==> src/rtl/microwave_pkg.sv <==
// Shared types and output-decode tables for the microwave controllers.
// Lamp and bell outputs are looked up in these tables, indexed by the state encoding.
package microwave_pkg;

  typedef enum logic [2:0] {
    IDLE  = 3'd0,
    COOK  = 3'd1,
    PAUSE = 3'd2,
    HOLD  = 3'd3,
    BELL  = 3'd4,
    OPEN  = 3'd5
  } mw_state_t;

  // Bit n set = output active while state encoding equals n.
  localparam logic [7:0] LIGHT_ON = 8'b0010_0110;  // COOK, PAUSE, OPEN
  localparam logic [7:0] BELL_ON  = 8'b0001_0000;  // BELL

endpackage

==> src/rtl/microwave_timer_if.sv <==
// Front-panel and actuator bundle between the appliance logic and microwave_timer.
interface microwave_timer_if #(
  parameter int TIME_W     = 8,
  parameter int PWR_LEVELS = 4
);
  localparam int PW = $clog2(PWR_LEVELS);

  logic              door;
  logic              start;
  logic              cancel;
  logic              time_load;
  logic [TIME_W-1:0] time_in;
  logic [PW-1:0]     power;
  logic              heat;
  logic              light;
  logic              bell;
  logic [TIME_W-1:0] remaining;

  modport master (
    output door, start, cancel, time_load, time_in, power,
    input  heat, light, bell, remaining
  );

  modport slave (
    input  door, start, cancel, time_load, time_in, power,
    output heat, light, bell, remaining
  );
endinterface

==> src/rtl/tick_prescaler.sv <==
// Divides clk down to a one-cycle tick every DIV enabled cycles.
// The count holds while en is low, so a partial period survives a pause.
module tick_prescaler #(
  parameter int DIV = 1000
) (
  input  logic clk,
  input  logic nrst,
  input  logic en,
  input  logic clr,
  output logic tick
);
  localparam int            CW   = (DIV > 1) ? $clog2(DIV) : 1;
  localparam logic [CW-1:0] LAST = CW'(DIV - 1);

  logic [CW-1:0] cnt;

  always_ff @(posedge clk or negedge nrst) begin
    if (!nrst)     cnt <= '0;
    else if (clr)  cnt <= '0;
    else if (en)   cnt <= (cnt == LAST) ? '0 : cnt + CW'(1);
  end

  assign tick = en & (cnt == LAST);
endmodule

==> src/rtl/microwave_timer.sv <==
// Microwave controller: cook-time countdown, power duty cycling, timed bell and
// door-pause handling with optional auto-resume.
module microwave_timer
  import microwave_pkg::*;
#(
  parameter int TIME_W      = 8,
  parameter int TICK_DIV    = 1000,
  parameter int PWR_LEVELS  = 4,
  parameter int BELL_TICKS  = 3,
  parameter int AUTO_RESUME = 1
) (
  input logic            clk,
  input logic            nrst,
  microwave_timer_if.slave mw
);
  localparam int            PW        = $clog2(PWR_LEVELS);
  localparam int            BW        = $clog2(BELL_TICKS + 1);
  localparam logic [PW-1:0] PWR_TOP   = PW'(PWR_LEVELS - 1);
  localparam logic [BW-1:0] BELL_LAST = BW'(BELL_TICKS - 1);

  mw_state_t         state, state_d;
  logic [TIME_W-1:0] rem_q, rem_d;
  logic [PW-1:0]     pwm_q, pwm_d;
  logic [PW-1:0]     pwr_q, pwr_d;
  logic [BW-1:0]     bell_q, bell_d;
  logic              tick, ps_en, ps_clr;

  // An open door freezes the prescaler in COOK so the fractional second is kept.
  assign ps_en  = ((state == COOK) && !mw.door) || (state == BELL);
  assign ps_clr = (((state == IDLE) || (state == HOLD)) && (state_d == COOK)) ||
                  ((state == COOK) && (state_d == BELL));

  tick_prescaler #(.DIV(TICK_DIV)) u_presc (
    .clk  (clk),
    .nrst (nrst),
    .en   (ps_en),
    .clr  (ps_clr),
    .tick (tick)
  );

  always_ff @(posedge clk or negedge nrst) begin
    if (!nrst) begin
      state  <= IDLE;
      rem_q  <= '0;
      pwm_q  <= '0;
      pwr_q  <= '0;
      bell_q <= '0;
    end else begin
      state  <= state_d;
      rem_q  <= rem_d;
      pwm_q  <= pwm_d;
      pwr_q  <= pwr_d;
      bell_q <= bell_d;
    end
  end

  always_comb begin
    state_d = state;
    rem_d   = rem_q;
    pwm_d   = pwm_q;
    pwr_d   = pwr_q;
    bell_d  = bell_q;
    case (state)
      IDLE: begin
        if (mw.door) state_d = OPEN;
        else if (mw.cancel) rem_d = '0;
        else begin
          // start sees the pre-load remaining; a same-cycle load still lands.
          if (mw.start && (rem_q != '0)) begin
            state_d = COOK;
            pwr_d   = mw.power;
            pwm_d   = '0;
          end
          if (mw.time_load) rem_d = mw.time_in;
        end
      end
      OPEN: begin
        if (!mw.door) state_d = IDLE;
        if (mw.cancel)         rem_d = '0;
        else if (mw.time_load) rem_d = mw.time_in;
      end
      COOK: begin
        if (mw.door) state_d = PAUSE;
        else if (mw.cancel) begin
          state_d = IDLE;
          rem_d   = '0;
        end else if (tick) begin
          pwm_d = (pwm_q == PWR_TOP) ? '0 : pwm_q + PW'(1);
          if (rem_q == TIME_W'(1)) begin
            state_d = BELL;
            rem_d   = '0;
            bell_d  = '0;
          end else begin
            rem_d = rem_q - TIME_W'(1);
          end
        end
      end
      PAUSE: begin
        if (!mw.door) state_d = (AUTO_RESUME != 0) ? COOK : HOLD;
        else if (mw.cancel) begin
          state_d = OPEN;
          rem_d   = '0;
        end
      end
      HOLD: begin
        if (mw.door) state_d = PAUSE;
        else if (mw.cancel) begin
          state_d = IDLE;
          rem_d   = '0;
        end else if (mw.start && (rem_q != '0)) begin
          state_d = COOK;
          pwr_d   = mw.power;
          pwm_d   = '0;
        end
      end
      BELL: begin
        if (mw.door)        state_d = OPEN;
        else if (mw.cancel) state_d = IDLE;
        else if (tick) begin
          if (bell_q == BELL_LAST) state_d = IDLE;
          else                     bell_d  = bell_q + BW'(1);
        end
      end
      default: state_d = IDLE;
    endcase
  end

  assign mw.light     = LIGHT_ON[state];
  assign mw.bell      = BELL_ON[state];
  assign mw.heat      = (state == COOK) && (pwm_q <= pwr_q);
  assign mw.remaining = rem_q;

endmodule

==> src/flat_wrapper.sv <==
// flat-port wrapper written by rule: the top's interface ports become plain ports
module microwave_timer_flat import microwave_pkg::*;
#(
  parameter int TIME_W      = 8,
  parameter int TICK_DIV    = 1000,
  parameter int PWR_LEVELS  = 4,
  parameter int BELL_TICKS  = 3,
  parameter int AUTO_RESUME = 1
)
  (clk, nrst, mw_door, mw_start, mw_cancel, mw_time_load, mw_time_in, mw_power, mw_heat, mw_light, mw_bell, mw_remaining);
  microwave_timer_if #(.TIME_W(TIME_W), .PWR_LEVELS(PWR_LEVELS)) mw_i ();
  input logic clk;
  input logic nrst;
  input wire logic [$bits(mw_i.door)-1:0] mw_door;
  input wire logic [$bits(mw_i.start)-1:0] mw_start;
  input wire logic [$bits(mw_i.cancel)-1:0] mw_cancel;
  input wire logic [$bits(mw_i.time_load)-1:0] mw_time_load;
  input wire logic [$bits(mw_i.time_in)-1:0] mw_time_in;
  input wire logic [$bits(mw_i.power)-1:0] mw_power;
  output wire logic [$bits(mw_i.heat)-1:0] mw_heat;
  output wire logic [$bits(mw_i.light)-1:0] mw_light;
  output wire logic [$bits(mw_i.bell)-1:0] mw_bell;
  output wire logic [$bits(mw_i.remaining)-1:0] mw_remaining;
  assign mw_i.door = mw_door;
  assign mw_i.start = mw_start;
  assign mw_i.cancel = mw_cancel;
  assign mw_i.time_load = mw_time_load;
  assign mw_i.time_in = mw_time_in;
  assign mw_i.power = mw_power;
  assign mw_heat = mw_i.heat;
  assign mw_light = mw_i.light;
  assign mw_bell = mw_i.bell;
  assign mw_remaining = mw_i.remaining;
  microwave_timer #(.TIME_W(TIME_W), .TICK_DIV(TICK_DIV), .PWR_LEVELS(PWR_LEVELS), .BELL_TICKS(BELL_TICKS), .AUTO_RESUME(AUTO_RESUME)) u_core (.clk(clk), .nrst(nrst), .mw(mw_i));
endmodule
==> config.mk <==
export PLATFORM = asap7
export DESIGN_NAME = microwave_timer_flat
export DESIGN_NICKNAME = d
export VERILOG_FILES = /design/src/rtl/microwave_pkg.sv /design/src/rtl/microwave_timer_if.sv /design/src/rtl/tick_prescaler.sv /design/src/rtl/microwave_timer.sv /design/src/flat_wrapper.sv
export SDC_FILE = /design/constraint.sdc
export NUM_CORES = 1
export LEC_CHECK = 0
export BUFFER_PORTS_ARGS = -buffer_cell BUFx3_ASAP7_75t_R
export CAP_MARGIN = 20
export CORE_MARGIN = 3
export CORE_UTILIZATION = 59
export CORNER = BC
export DETAILED_ROUTE_END_ITERATION = 7
export MAX_ROUTING_LAYER = M5
export PLACE_DENSITY = 0.82
export SYNTH_ARGS = -nofsm -noshare
export SYNTH_HDL_FRONTEND = slang
export SYNTH_SLANG_ARGS = --single-unit
==> constraint.sdc <==
# times in ps, capacitances in fF
create_clock -name clk -period 335 [get_ports clk]
set_clock_uncertainty 20 [all_clocks]
set_input_delay 67 -clock clk [delete_from_list [all_inputs] [get_ports clk]]
set_output_delay 67 -clock clk [all_outputs]
set_load 0.5 [all_outputs]
Word-level counts from Yosys, hierarchy flattened --
Memory sizes are Yosys's and may differ from the RTL's. Cells that the tools add are included.
Storage, ports and cells: bits in writable memories 0, latch bits 0, bits in read-only memories 16, memories kept 2, register bits after elaboration 27, logic and storage cells 113, input bits 16
Memory list:
- (name not given) | words 8, width 1, read ports 1, clocked after memory_dff 0, write ports 0, RTL line microwave_timer.sv:128 | assign mw.light = LIGHT_ON[state];
- (name not given) | words 8, width 1, read ports 1, clocked after memory_dff 0, write ports 0, RTL line microwave_timer.sv:129 | assign mw.bell = BELL_ON[state];
Operators by class: eq/ne operators 26, mux-type cells 50, shift-type cells 0, divide/modulo/power cells 0, reductions and logical operators 20, $add $sub $neg 4, bitwise operators 3, multipliers 0, magnitude comparators 2
Operators by type and width (count):
- 8-bit two-way mux | 10
- 3-bit two-way mux | 16
- 8-bit case mux with 5 select lines | 1
- 10-bit two-way mux | 3
- 2-bit two-way mux | 15
- 2-bit inequality test (second input constant) | 11
- 3-bit case mux with 6 select lines | 1
- 10-bit by 1-bit adder with 10-bit output (second input constant) | 1
- 10-bit == test (second input constant) | 1
- 3-bit == test (second input constant) | 3
- 9-bit AND reduction | 1
- 8-bit by 1-bit == test with 1-bit output (second input constant) | 1
- 2-bit case mux with 2 select lines | 2
- 8-bit nonzero test | 1
- 8-bit by 1-bit subtractor with 8-bit output (second input constant) | 1
- 7-bit AND reduction | 1
- 3-bit by 1-bit == test with 1-bit output (second input constant) | 2
- 3-bit by 2-bit == test with 1-bit output (second input constant) | 2
- 2-bit by 1-bit inequality test with 1-bit output (second input constant) | 3
- 6-bit AND reduction | 1
- 2-bit nonzero test | 3
- 1-bit logical AND | 5
- 5-bit nonzero test | 1
- 2-bit by 1-bit adder with 2-bit output (second input constant) | 2
- 12 further kinds | 17

Depth between registers and ports, before layout --
Gate-level depths: netlist of run 1.
depth in word-level cells 12, depth in mapped cells 9

Hierarchy --
Synthesis of run 1 repeated with hierarchy kept, for this count alone.
Second synthesis, totals: cell total of the unflattened synthesis 220, area, all modules 29.699 um2
By module, submodules not included:
- microwave_timer | cells an instance 166, times used 1, area an instance 21.549 um2
- tick_prescaler | cells an instance 54, times used 1, area an instance 8.150 um2

Worst setup path after synthesis of run 1 --
Ideal clock, no wire load.
path kind flip-flop to flip-flop, start point register u_core.state[1], end point register u_core.u_presc.cnt[9], stages on the path, launching flop included 9, path buffers 2, required time 300.2 ps, setup time 14.8 ps, period minus slack after synthesis 258.8 ps, path slack 76.2 ps, data arrival time 223.9 ps, path through DFFASRHQNx1 > BUFx6f > INVx5 > OR4x2 > AO21x1 > BUFx6f > OR5x1 > XOR2x2 > AND3x2
Between the ends: word-level cells in the longest chain between the ends 12
RTL lines:
- from (decl) | RTL line microwave_timer.sv:21 | mw_state_t state, state_d;
- from (signal assigned) | RTL line microwave_timer.sv:49 | state <= state_d;
- 3-bit by 1-bit == test with 1-bit output | RTL line microwave_timer.sv:29, microwave_timer.sv:31, microwave_timer.sv:63
- 1-bit logical AND | RTL line microwave_timer.sv:29 | assign ps_en = ((state == COOK) && !mw.door) || (state == BELL);
- 1-bit logical OR | RTL line microwave_timer.sv:29
- 1-bit AND | RTL line tick_prescaler.sv:23 | assign tick = en & (cnt == LAST);
- 3-bit two-way mux, on equally long branches | RTL line microwave_timer.sv:119, microwave_timer.sv:87
- 3-bit two-way mux, on equally long branches | RTL line microwave_timer.sv:118, microwave_timer.sv:84
- 3-bit two-way mux, on equally long branches | RTL line microwave_timer.sv:117, microwave_timer.sv:83
- 3-bit case mux with 6 select lines | RTL line microwave_timer.sv:63 | case (state)
- 3-bit by 1-bit == test with 1-bit output or 3-bit == test (tied branches) | RTL line microwave_timer.sv:30, microwave_timer.sv:31
- 1-bit logical AND, on equally long branches | RTL line microwave_timer.sv:30, microwave_timer.sv:31
- 1-bit logical OR | RTL line microwave_timer.sv:30 | assign ps_clr = (((state == IDLE) || (state == HOLD)) && (state_d == COOK)) ||
- 10-bit two-way mux or 2-bit nonzero test (tied branches)
- to (signal assigned) | RTL line tick_prescaler.sv:20 | else if (en) cnt <= (cnt == LAST) ? '0 : cnt + CW'(1);
- to (decl) | RTL line tick_prescaler.sv:15 | logic [CW-1:0] cnt;
Parallel ways exist; a longest one is shown, timed or not. A chain may end at the register's enable or synchronous reset.

Worst setup path in the final report of run 1 --
start point register u_core.state[0], end point output port mw_heat
Between the ends: word-level cells in the longest chain between the ends 2
RTL lines:
- 3-bit by 1-bit == test with 1-bit output | RTL line microwave_timer.sv:130 | assign mw.heat = (state == COOK) && (pwm_q <= pwr_q);
- 1-bit logical AND | RTL line microwave_timer.sv:130
- to (decl) | RTL line flat_wrapper.sv:20 | output wire logic [$bits(mw_i.heat)-1:0] mw_heat;
No other way between the ends.

==> out/results.txt, run 1 <==
status -> finished, final reports clean
vias -> 2228
Non-Filler Instances -> 313
WL final -> 605 µm
CP max stage cell -> DFFASRHQNx1
yosys warns -> 1
asr flop ratio synth -> 1.000
Worst path top cell family by delay -> flip-flops
DP Cell Count -> 309
reg-to-reg slack, setup -> 43 ps
most frequent cells in the layout -> BUFx3 (27), DFFASRHQNx1 (27), TIEHIx1 (27)
Initial Util -> 0.6179
final worst-path cycle share -> 0.8882
vias per cell -> 7.118
CP max FO -> 10
setup violators final -> 0
global-route wire length before repair -> 937 µm
RSZ-0062 raised after global routing -> no
Die Ht -> 13.04 µm
Worst Hold Class -> in2async
antenna diode instance count -> 0
Hold WS -> 9.025 ps
FF+latch count, synth -> 27
detailed router's first-iteration violation count -> 128
area post-placement -> 32.82 µm²
CTS tree -> built
Post-DRT Antenna Nets -> 0
DP HPWL -> 456 µm
Avg Cell Area, Syn -> 0.1337 µm²
Port-buffer cells -> 26
CP Capture Type -> output pin
share of cells above drive strength 1 -> 0.2890
Final GP Congestion -> 0.6044
RR Endpoint -> u_core.u_presc.cnt[9]$_DFFE_PN0P_
CTS Buf Count -> 3
Crit path arrival time -> 211 ps
top_reg_cell synth -> DFFASRHQNx1
maximum buffer depth of the clock tree -> 2
WS Path Type -> reg2out
Critical path buffers and inverters -> 2
final max-slew violation count -> 0
# DRC -> 0
Setup WS pre-CTS -> 48.79 ps
worst skew pair latency -> 38 ps
boundary pin count -> 27
leak pwr -> 16.59 nW
die area -> 170.1 µm²
Req. time, crit path -> 248 ps
largest net degree at the start of global routing -> 28
PD cells -> 21570 nW/µm²
peak supply drop -> 5.071 mV
post-synthesis sequential area ratio -> 0.3496
Clock Sinks -> 27
CTS clk-pin slew, worst paths -> 35 ps
mapped cell area -> 29.28 µm²
num rows -> 25
Core ar. -> 47.39 µm²
vias in the first global route -> 1926
Tmin final -> 297.5 ps
synth unique cells -> 37
crit path cell chain -> INVx1, AND3x1, AND2x2, BUFx3
largest stage delay on the critical path -> 71 ps
DRT Pass-1 Iters -> 2
die span in x -> 13.04 µm
FMAX -> 3361 MHz
Reg2Reg Launch Point -> u_core.state[1]$_DFF_PN0_
P&R area growth vs syn -> 13.64%
Syn Inst Count -> 219
Worst Setup Start Kind -> flip-flop
Finished Cell Area -> 33.27 µm²
Slew headroom -> 0.7532
Fillers -> 259
Worst R2R Path Depth -> 6
Final #Nets -> 280
depth of the CTS H-tree -> 1
max-cap viol count -> 0
Root Driver -> BUFx2
post-CTS resize count -> 0
setup tns final -> 0 ps
Post-CTS Setup Bufs -> 0
hold buffer count at cts -> 0
Worst Tran Pin Value -> 78.98 ps
Setup WS post-layout -> 37.47 ps
Final Hold Fails -> 0
Overall Global Routing Usage -> 0.05464
drt wl/cell -> 1.933 µm
grt ovf -> 0
[report_power, final]
part,leakage (nW),internal [mW],switching [mW]
Clock,0.359,0.0328,0.0386
Combinational,13.3,0.207,0.209
Sequential,2.95,0.158,0.0720
Total,16.6,0.398,0.320
[logic make-up after synthesis]
| family | share of synthesized area |
|---|---|
| buf+inv | 0.09064 |
| simple gates | 0.2844 |
| fa+ha+maj | 0.004482 |
| flops | 0.3496 |
| xor+xnor | 0.02191 |
| other cells | 0.001494 |
| compound gates | 0.2475 |
[worst reg2reg max path, stage delays in order, from the launching register on]
cell	delay, ps
DFFASRHQNx1	79
INVx5	13
OR4x2	42
AO21x1	36
OR5x1	43
XOR2x2	26
AND3x2	20
[layer usage]
metal / GRT usage / wire [µm] / up-vias / part of all wire
M1: - / - / 847 / -
M2: 0.09570 / 218 / 1204 / 0.36
M3: 0.07558 / 272 / 161 / 0.45
M4: 0.02060 / 89 / 16 / 0.15
M5: 0.01325 / 24 / 0 / 0.040
M6: - / 0 / 0 / 0
M7: - / 0 / - / 0
[synth_stat cells (4+ instances only)]
cell | n | share of area
DFFASRHQNx1 | 27 | 0.35
INVx1 | 26 | 0.039
AO21x1 | 20 | 0.060
NAND2x1 | 16 | 0.048
AND3x1 | 14 | 0.042
NOR2x1 | 10 | 0.030
OA211x2 | 8 | 0.032
OR4x1 | 8 | 0.028
OAI22x1 | 7 | 0.035
AND3x2 | 6 | 0.021
AO32x1 | 6 | 0.024
BUFx6f | 6 | 0.030
OR3x1 | 6 | 0.018
AND2x2 | 5 | 0.015
AOI21x1 | 5 | 0.020
BUFx2 | 5 | 0.012
AND4x2 | 4 | 0.016
OAI21x1 | 4 | 0.016
OR2x2 | 4 | 0.012
[per-stage QoR]
step	utilization	total power [mW]
after floorplan	-	0.6035
after global placement	0.6926	0.6430
after detailed placement	0.6926	0.6474
after CTS	0.7022	0.7166
after global routing	0.7022	0.7414
final	0.7022	0.7176
[flip-flops by register name, summed over array words and instances (netlist names)]
| register | flops |
|---|---|
| u_core.bell_q | 2 |
| u_core.mw.remaining | 8 |
| u_core.pwm_q | 2 |
| u_core.pwr_q | 2 |
| u_core.state | 3 |
| u_core.u_presc.cnt | 10 |
[cell type report]
cell class / instances / area, µm² / share of cell area
multi-input combinational: 151 / 16.34 / 0.4912
sequential: 27 / 10.24 / 0.3076
timing repair buffer: 27 / 2.362 / 0.07099
tap: 50 / 1.458 / 0.04382
inverter: 27 / 1.239 / 0.03725
tie: 27 / 1.181 / 0.03550
clock buffer: 4 / 0.4520 / 0.01358
[worst max path at each step]
stage | from | to | slack [ps] | cells after the start
3_5_place_dp | mw_door | u_core.u_presc.cnt[9]$_DFFE_PN0P_ | 49 | 6
2_1_floorplan | u_core.state[1]$_DFF_PN0_ | u_core.u_presc.cnt[9]$_DFFE_PN0P_ | 76 | 8
4_1_cts | u_core.state[0]$_DFF_PN0_ | mw_heat | 37 | 4
3_3_place_gp | mw_door | u_core.u_presc.cnt[9]$_DFFE_PN0P_ | 49 | 6
5_1_grt | u_core.state[0]$_DFF_PN0_ | mw_heat | 29 | 4
6_report | u_core.state[0]$_DFF_PN0_ | mw_heat | 37 | 4
Power figures use the tool's default switching activity.
==> run 2, diff against run 1 <==
==> constraint.sdc (replaced) <==
# times in ps, capacitances in fF
create_clock -name clk -period 335 [get_ports clk]
set_clock_uncertainty 20 [all_clocks]
set_input_delay 33.5 -clock clk [delete_from_list [all_inputs] [get_ports clk]]
set_output_delay 33.5 -clock clk [all_outputs]
set_load 0.5 [all_outputs]
==> run 2 against run 1 <==
  * The run now ends with negative hold slack unresolved
  * Critical path depth is 2 higher
  * Final cell count is 5.1% higher
  * Die area stayed put
  * Non-clock buffer count is 16 higher
  * Hold slack worse by 9.6 ps
  * Core utilization is 2.5 points higher
  * Cell area is 3.5% higher
  * First-iteration DRC count is 16% lower
  * Via count is 1.9% higher
  * Combinational power is 1% higher
  * Fmax is 3.1% higher
  * Global-route usage is 0.11 points higher
  * Critical endpoint is now u_core.u_presc.cnt[9]$_DFFE_PN0P_
==> out/results.txt, run 2 (synthesis gave the netlist of run 1 again) <==
CTS Buf Count -> 3 (unchanged)
die span in x -> 13.04 µm (unchanged)
FMAX -> 3466 MHz (was 3361 MHz)
Final Hold Fails -> 1 (was 0)
M2 WL -> 216 µm (was 218 µm)
Internal -> 0.4010 mW (was 0.3981 mW)
RSZ-0062 raised after global routing -> no (unchanged)
sequential power share -> 0.314 (was 0.321)
Biggest register -> u_core.u_presc.cnt (unchanged)
Tmin final -> 288.5 ps (was 297.5 ps)
worst skew pair latency -> 39 ps (was 38 ps)
Worst Tran Pin Value -> 99.40 ps (was 78.98 ps)
Worst Setup Start Kind -> flip-flop (unchanged)
max reg flops -> 10 (unchanged)
Req. time, crit path -> 341 ps (was 248 ps)
Hold WS -> -0.5450 ps (was 9.025 ps)
Overall Global Routing Usage -> 0.05573 (was 0.05464)
grt ovf -> 0 (unchanged)
DRT Pass-1 Iters -> 3 (was 2)
status -> complete, but fails checks (was finished, final reports clean)
Core ar. -> 47.39 µm² (unchanged)
CTS tree -> built (unchanged)
Post-DRT Antenna Nets -> 0 (unchanged)
vias -> 2271 (was 2228)
hold buffer count at cts -> 16 (was 0)
PD cells -> 20860 nW/µm² (was 21570 nW/µm²)
num rows -> 25 (unchanged)
depth of the CTS H-tree -> 1 (unchanged)
Psw -> 0.3174 mW (was 0.3195 mW)
setup violators final -> 0 (unchanged)
DP HPWL -> 439.3 µm (was 456 µm)
Crit path arrival time -> 295 ps (was 211 ps)
CP max FO -> 11 (was 10)
Final GP Congestion -> 0.5885 (was 0.6044)
final max-slew violation count -> 0 (unchanged)
WS Path Type -> reg2reg (was reg2out)
vias in the first global route -> 2013 (was 1926)
Comb pwr share -> 0.587 (was 0.579)
detailed router's first-iteration violation count -> 107 (was 128)
largest net degree at the start of global routing -> 28 (unchanged)
# DRC -> 0 (unchanged)
boundary pin count -> 27 (unchanged)
Initial Util -> 0.6179 (unchanged)
CP Capture Type -> flip-flop (was output pin)
Worst path top cell family by delay -> simple AND/OR/NAND/NOR gates (was flip-flops)
CTS clk-pin slew, worst paths -> 35 ps (about the same)
Switching Fraction -> 0.4418 (was 0.4453)
failing checks -> negative hold slack
Worst Hold Class -> in2async (unchanged)
DR WL M3 -> 270 µm (was 272 µm)
largest stage delay on the critical path -> 79 ps (was 71 ps)
Clock Sinks -> 27 (unchanged)
Non-Filler Instances -> 329 (was 313)
setup tns final -> 0 ps (unchanged)
most frequent cells in the layout -> BUFx3 (27), DFFASRHQNx1 (27), TIEHIx1 (27) (unchanged)
CP max stage cell -> DFFASRHQNx1 (unchanged)
DP Cell Count -> 309 (unchanged)
Post-CTS Setup Bufs -> 0 (unchanged)
Slew headroom -> 0.6894 (was 0.7532)
Critical path buffers and inverters -> 1 (was 2)
Port-buffer cells -> 26 (unchanged)
leak pwr -> 17.29 nW (was 16.59 nW)
die area -> 170.1 µm² (unchanged)
post-CTS resize count -> 0 (unchanged)
vias per cell -> 6.903 (was 7.118)
P&R area growth vs syn -> 17.63% (was 13.64%)
global-route wire length before repair -> 960 µm (was 937 µm)
clock share of power -> 0.099 (was 0.100)
peak supply drop -> 4.801 mV (was 5.071 mV)
final worst-path cycle share -> 0.8613 (was 0.8882)
WL final -> 588 µm (was 605 µm)
Root Driver -> BUFx2 (unchanged)
max-cap viol count -> 0 (unchanged)
crit path cell chain -> INVx5, OR4x2, AO21x1, OR5x1, XOR2x2, AND3x2 (was INVx1, AND3x1, AND2x2, BUFx3)
maximum buffer depth of the clock tree -> 2 (unchanged)
share of cells above drive strength 1 -> 0.3297 (was 0.2890)
antenna diode instance count -> 0 (unchanged)
DR WL M4 -> 77 µm (was 89 µm)
Die Ht -> 13.04 µm (unchanged)
Final #Nets -> 296 (was 280)
drt wl/cell -> 1.787 µm (was 1.933 µm)
[run 2: cell count changes in the layout (fill, tap and decap cells not counted), sizes merged]
cell  before  now
BUF       31   47
[run 2: power by group through the flow]
| stage | registers (mW) | clock network (mW) | logic [mW] |
|---|---|---|---|
| finish | 0.226 | 0.0708 | 0.422 |
| global route | 0.230 | 0.0747 | 0.442 |
| CTS | 0.225 | 0.0712 | 0.423 |
| detailed placement | 0.228 | 0 | 0.418 |
| global placement | 0.228 | 0 | 0.415 |
| floorplan | 0.199 | 0 | 0.405 |
[run 2: layout make-up]
class,instances,area [µm²]
multi-input cells,151,16.34
repair buffers,43,3.528
well taps,50,1.458
tie cells,27,1.181
fillers,259,12.95
inverters,27,1.239
clock buffers,4,0.4520
flip-flops and latches,27,10.24
[run 2: worst reg2reg max path: cells and delay by family, from the launching register on]
family          cells  stage delay [ps]
simple gates        3              104
buf+inv             1               12
xor+xnor            1               26
compound gates      1               36
flops               1               79
[run 2: final timing paths]
path | slack, ps | cells past startpoint | to | startpoint
min | -0.5 | 3 | u_core.bell_q[0]$_DFFE_PN0P_ | nrst
max | 46 | 6 | u_core.u_presc.cnt[9]$_DFFE_PN0P_ | u_core.state[1]$_DFF_PN0_
max in group asynchronous | 265 | 3 | u_core.u_presc.cnt[2]$_DFFE_PN0P_ | nrst
max reg2reg | 46 | 6 | u_core.u_presc.cnt[9]$_DFFE_PN0P_ | u_core.state[1]$_DFF_PN0_
min in group clk | 3 | 3 | u_core.state[2]$_DFF_PN0_ | mw_cancel
min reg2reg | 26 | 1 | u_core.mw.remaining[7]$_DFFE_PN0P_ | u_core.mw.remaining[7]$_DFFE_PN0P_
[run 2: layer usage]
layer,GRT usage,part of all wire
M7,-,0
M6,-,0
M5,0.01446,0.041
M4,0.02226,0.13
M3,0.07648,0.46
M2,0.09646,0.37
[run 2: stage by stage]
stage	hold slack, ps	power [mW]	worst slack [ps]	area (µm²)	util
CTS	0.1466	0.7194	47.62	34.44	0.7268
detailed placement	21.70	0.6461	52.80	32.82	0.6926
floorplan	-3.404	0.6035	76.24	30.41	-
global placement	21.95	0.6432	55.17	32.82	0.6926
finish	-0.5450	0.7184	46.45	34.44	0.7268
global route	0.06815	0.7468	40.34	34.44	0.7268
==> run 3, diff against run 2 <==
REMOVE_ABC_BUFFERS = 1   (was unset)
==> run 3 against run 2 <==
  * The flow now finishes without violations
  * Hold slack better by 2.4 ps
  * Non-clock buffer count did not move
  * Worst setup slack hardly changed
  * Final cell count unchanged
  * First-iteration DRC count decreased by 31%
==> out/results.txt, run 3 (synthesis gave the netlist of run 1 again) <==
maximum buffer depth of the clock tree -> 2 (unchanged)
die span in x -> 13.04 µm (unchanged)
CP max stage cell -> DFFASRHQNx1 (unchanged)
CP max FO -> 11 (unchanged)
WL final -> 587 µm (was 588 µm)
FMAX -> 3466 MHz (about the same)
Reg2Reg Launch Point -> u_core.state[1]$_DFF_PN0_ (unchanged)
CTS Buf Count -> 3 (unchanged)
Hold WS -> 1.894 ps (was -0.5450 ps)
vias -> 2266 (was 2271)
CTS clk-pin slew, worst paths -> 33 ps (was 35 ps)
die area -> 170.1 µm² (unchanged)
final worst-path cycle share -> 0.8613 (about the same)
Crit path arrival time -> 294 ps (was 295 ps)
detailed router's first-iteration violation count -> 74 (was 107)
Worst Setup Start Kind -> flip-flop (unchanged)
worst skew pair latency -> 38 ps (was 39 ps)
DP HPWL -> 454.6 µm (was 439.3 µm)
Die Ht -> 13.04 µm (unchanged)
max reg flops -> 10 (unchanged)
max-cap viol count -> 0 (unchanged)
Root Driver -> BUFx2 (unchanged)
Slew headroom -> 0.7254 (was 0.6894)
hold buffer count at cts -> 15 (was 16)
boundary pin count -> 27 (unchanged)
# DRC -> 0 (unchanged)
largest stage delay on the critical path -> 78 ps (was 79 ps)
share of cells above drive strength 1 -> 0.3297 (unchanged)
PD cells -> 20800 nW/µm² (was 20860 nW/µm²)
antenna diode instance count -> 0 (unchanged)
Port-buffer cells -> 26 (unchanged)
CTS tree -> built (unchanged)
status -> finished, final reports clean (was complete, but fails checks)
global-route wire length before repair -> 962 µm (was 960 µm)
depth of the CTS H-tree -> 1 (unchanged)
Worst Hold Class -> in2reg (was in2async)
WS Path Type -> reg2reg (unchanged)
Overall Global Routing Usage -> 0.05507 (was 0.05573)
Core ar. -> 47.39 µm² (unchanged)
drt wl/cell -> 1.784 µm (was 1.787 µm)
setup tns final -> 0 ps (unchanged)
P&R area growth vs syn -> 17.63% (unchanged)
DRT Pass-1 Iters -> 3 (unchanged)
Final GP Congestion -> 0.5661 (was 0.5885)
Crit. Startpoint -> u_core.state[1]$_DFF_PN0_ (unchanged)
setup violators final -> 0 (unchanged)
leak pwr -> 17.29 nW (about the same)
post-CTS resize count -> 0 (unchanged)
peak supply drop -> 4.399 mV (was 4.801 mV)
Biggest register -> u_core.u_presc.cnt (unchanged)
CP Capture Type -> flip-flop (unchanged)
Clock Sinks -> 27 (unchanged)
Post-DRT Antenna Nets -> 0 (unchanged)
Tmin final -> 288.5 ps (about the same)
RSZ-0062 raised after global routing -> no (unchanged)
num rows -> 25 (unchanged)
Initial Util -> 0.6179 (unchanged)
grt ovf -> 0 (unchanged)
Final Hold Fails -> 0 (was 1)
end-of-flow core utilization -> 0.7268 (unchanged)
final max-slew violation count -> 0 (unchanged)
Post-CTS Setup Bufs -> 0 (unchanged)
Final #Nets -> 296 (unchanged)
vias in the first global route -> 2103 (was 2013)
most frequent cells in the layout -> BUFx3 (27), DFFASRHQNx1 (27), TIEHIx1 (27) (unchanged)
worst hold path startpoint -> mw_cancel
Req. time, crit path -> 340 ps (was 341 ps)
crit path cell chain -> INVx5, OR4x2, AO21x1, OR5x1, XOR2x2, AND3x2 (unchanged)
Worst Tran Pin Value -> 87.88 ps (was 99.40 ps)
vias per cell -> 6.888 (was 6.903)
largest net degree at the start of global routing -> 28 (unchanged)
## run 3: cell counts in the layout (fill, tap and decap cells not counted)
No cell type changed its count.
## run 3: report_power, final
group / switching (mW) / internal [mW]
clock: 0.0368 / 0.0327
combinational: 0.211 / 0.210
sequential: 0.0673 / 0.158
## run 3: per-layer routing
layer | vias to the layer above | routed length (µm) | global-route usage
M7 | - | 0 | -
M4 | 17 | 84 | 0.02013
M3 | 141 | 290 | 0.08442
M1 | 879 | - | -
M6 | 0 | 0 | -
M5 | 0 | 27 | 0.01542
M2 | 1229 | 185 | 0.08584
## run 3: path summary, 6_finish.rpt
check,depth (start not counted),slack (ps),end
setup reg to reg,6,46,u_core.u_presc.cnt[9]$_DFFE_PN0P_
hold / removal,3,2,u_core.state[2]$_DFF_PN0_
hold reg to reg,1,26,u_core.mw.remaining[7]$_DFFE_PN0P_
max in group asynchronous,3,268,u_core.mw.remaining[4]$_DFFE_PN0P_
min in group asynchronous,3,4,u_core.u_presc.cnt[0]$_DFFE_PN0P_
setup / recovery,6,46,u_core.u_presc.cnt[9]$_DFFE_PN0P_
## run 3: layout make-up
type | instances | area, µm²
timing repair buffer | 43 | 3.528
clock buffer | 4 | 0.4520
multi-input combinational | 151 | 16.34
inverter | 27 | 1.239
tap | 50 | 1.458
tie | 27 | 1.181
fill | 274 | 12.95
sequential | 27 | 10.24
## run 3: per-stage QoR
| step | total power, mW | instance area [µm²] | cells | worst slack [ps] |
|---|---|---|---|---|
| floorplan | 0.5644 | 29.00 | 232 | 45.83 |
| global placement | 0.6428 | 32.82 | 309 | 55.21 |
| detailed placement | 0.6454 | 32.82 | 309 | 53.04 |
| CTS | 0.7177 | 34.37 | 328 | 47.39 |
| global route | 0.7441 | 34.44 | 329 | 37.69 |
| finish | 0.7163 | 34.44 | 329 | 46.48 |
## run 3: worst max-delay path, delay by kind of cell (launching register included)
family,cells,cell delay (ps)
and+or+nand+nor,3,102
xor gates and xnor gates,1,27
DFF,1,78
AOI/OAI and AO/OA,1,36
buffers and inverters,1,12
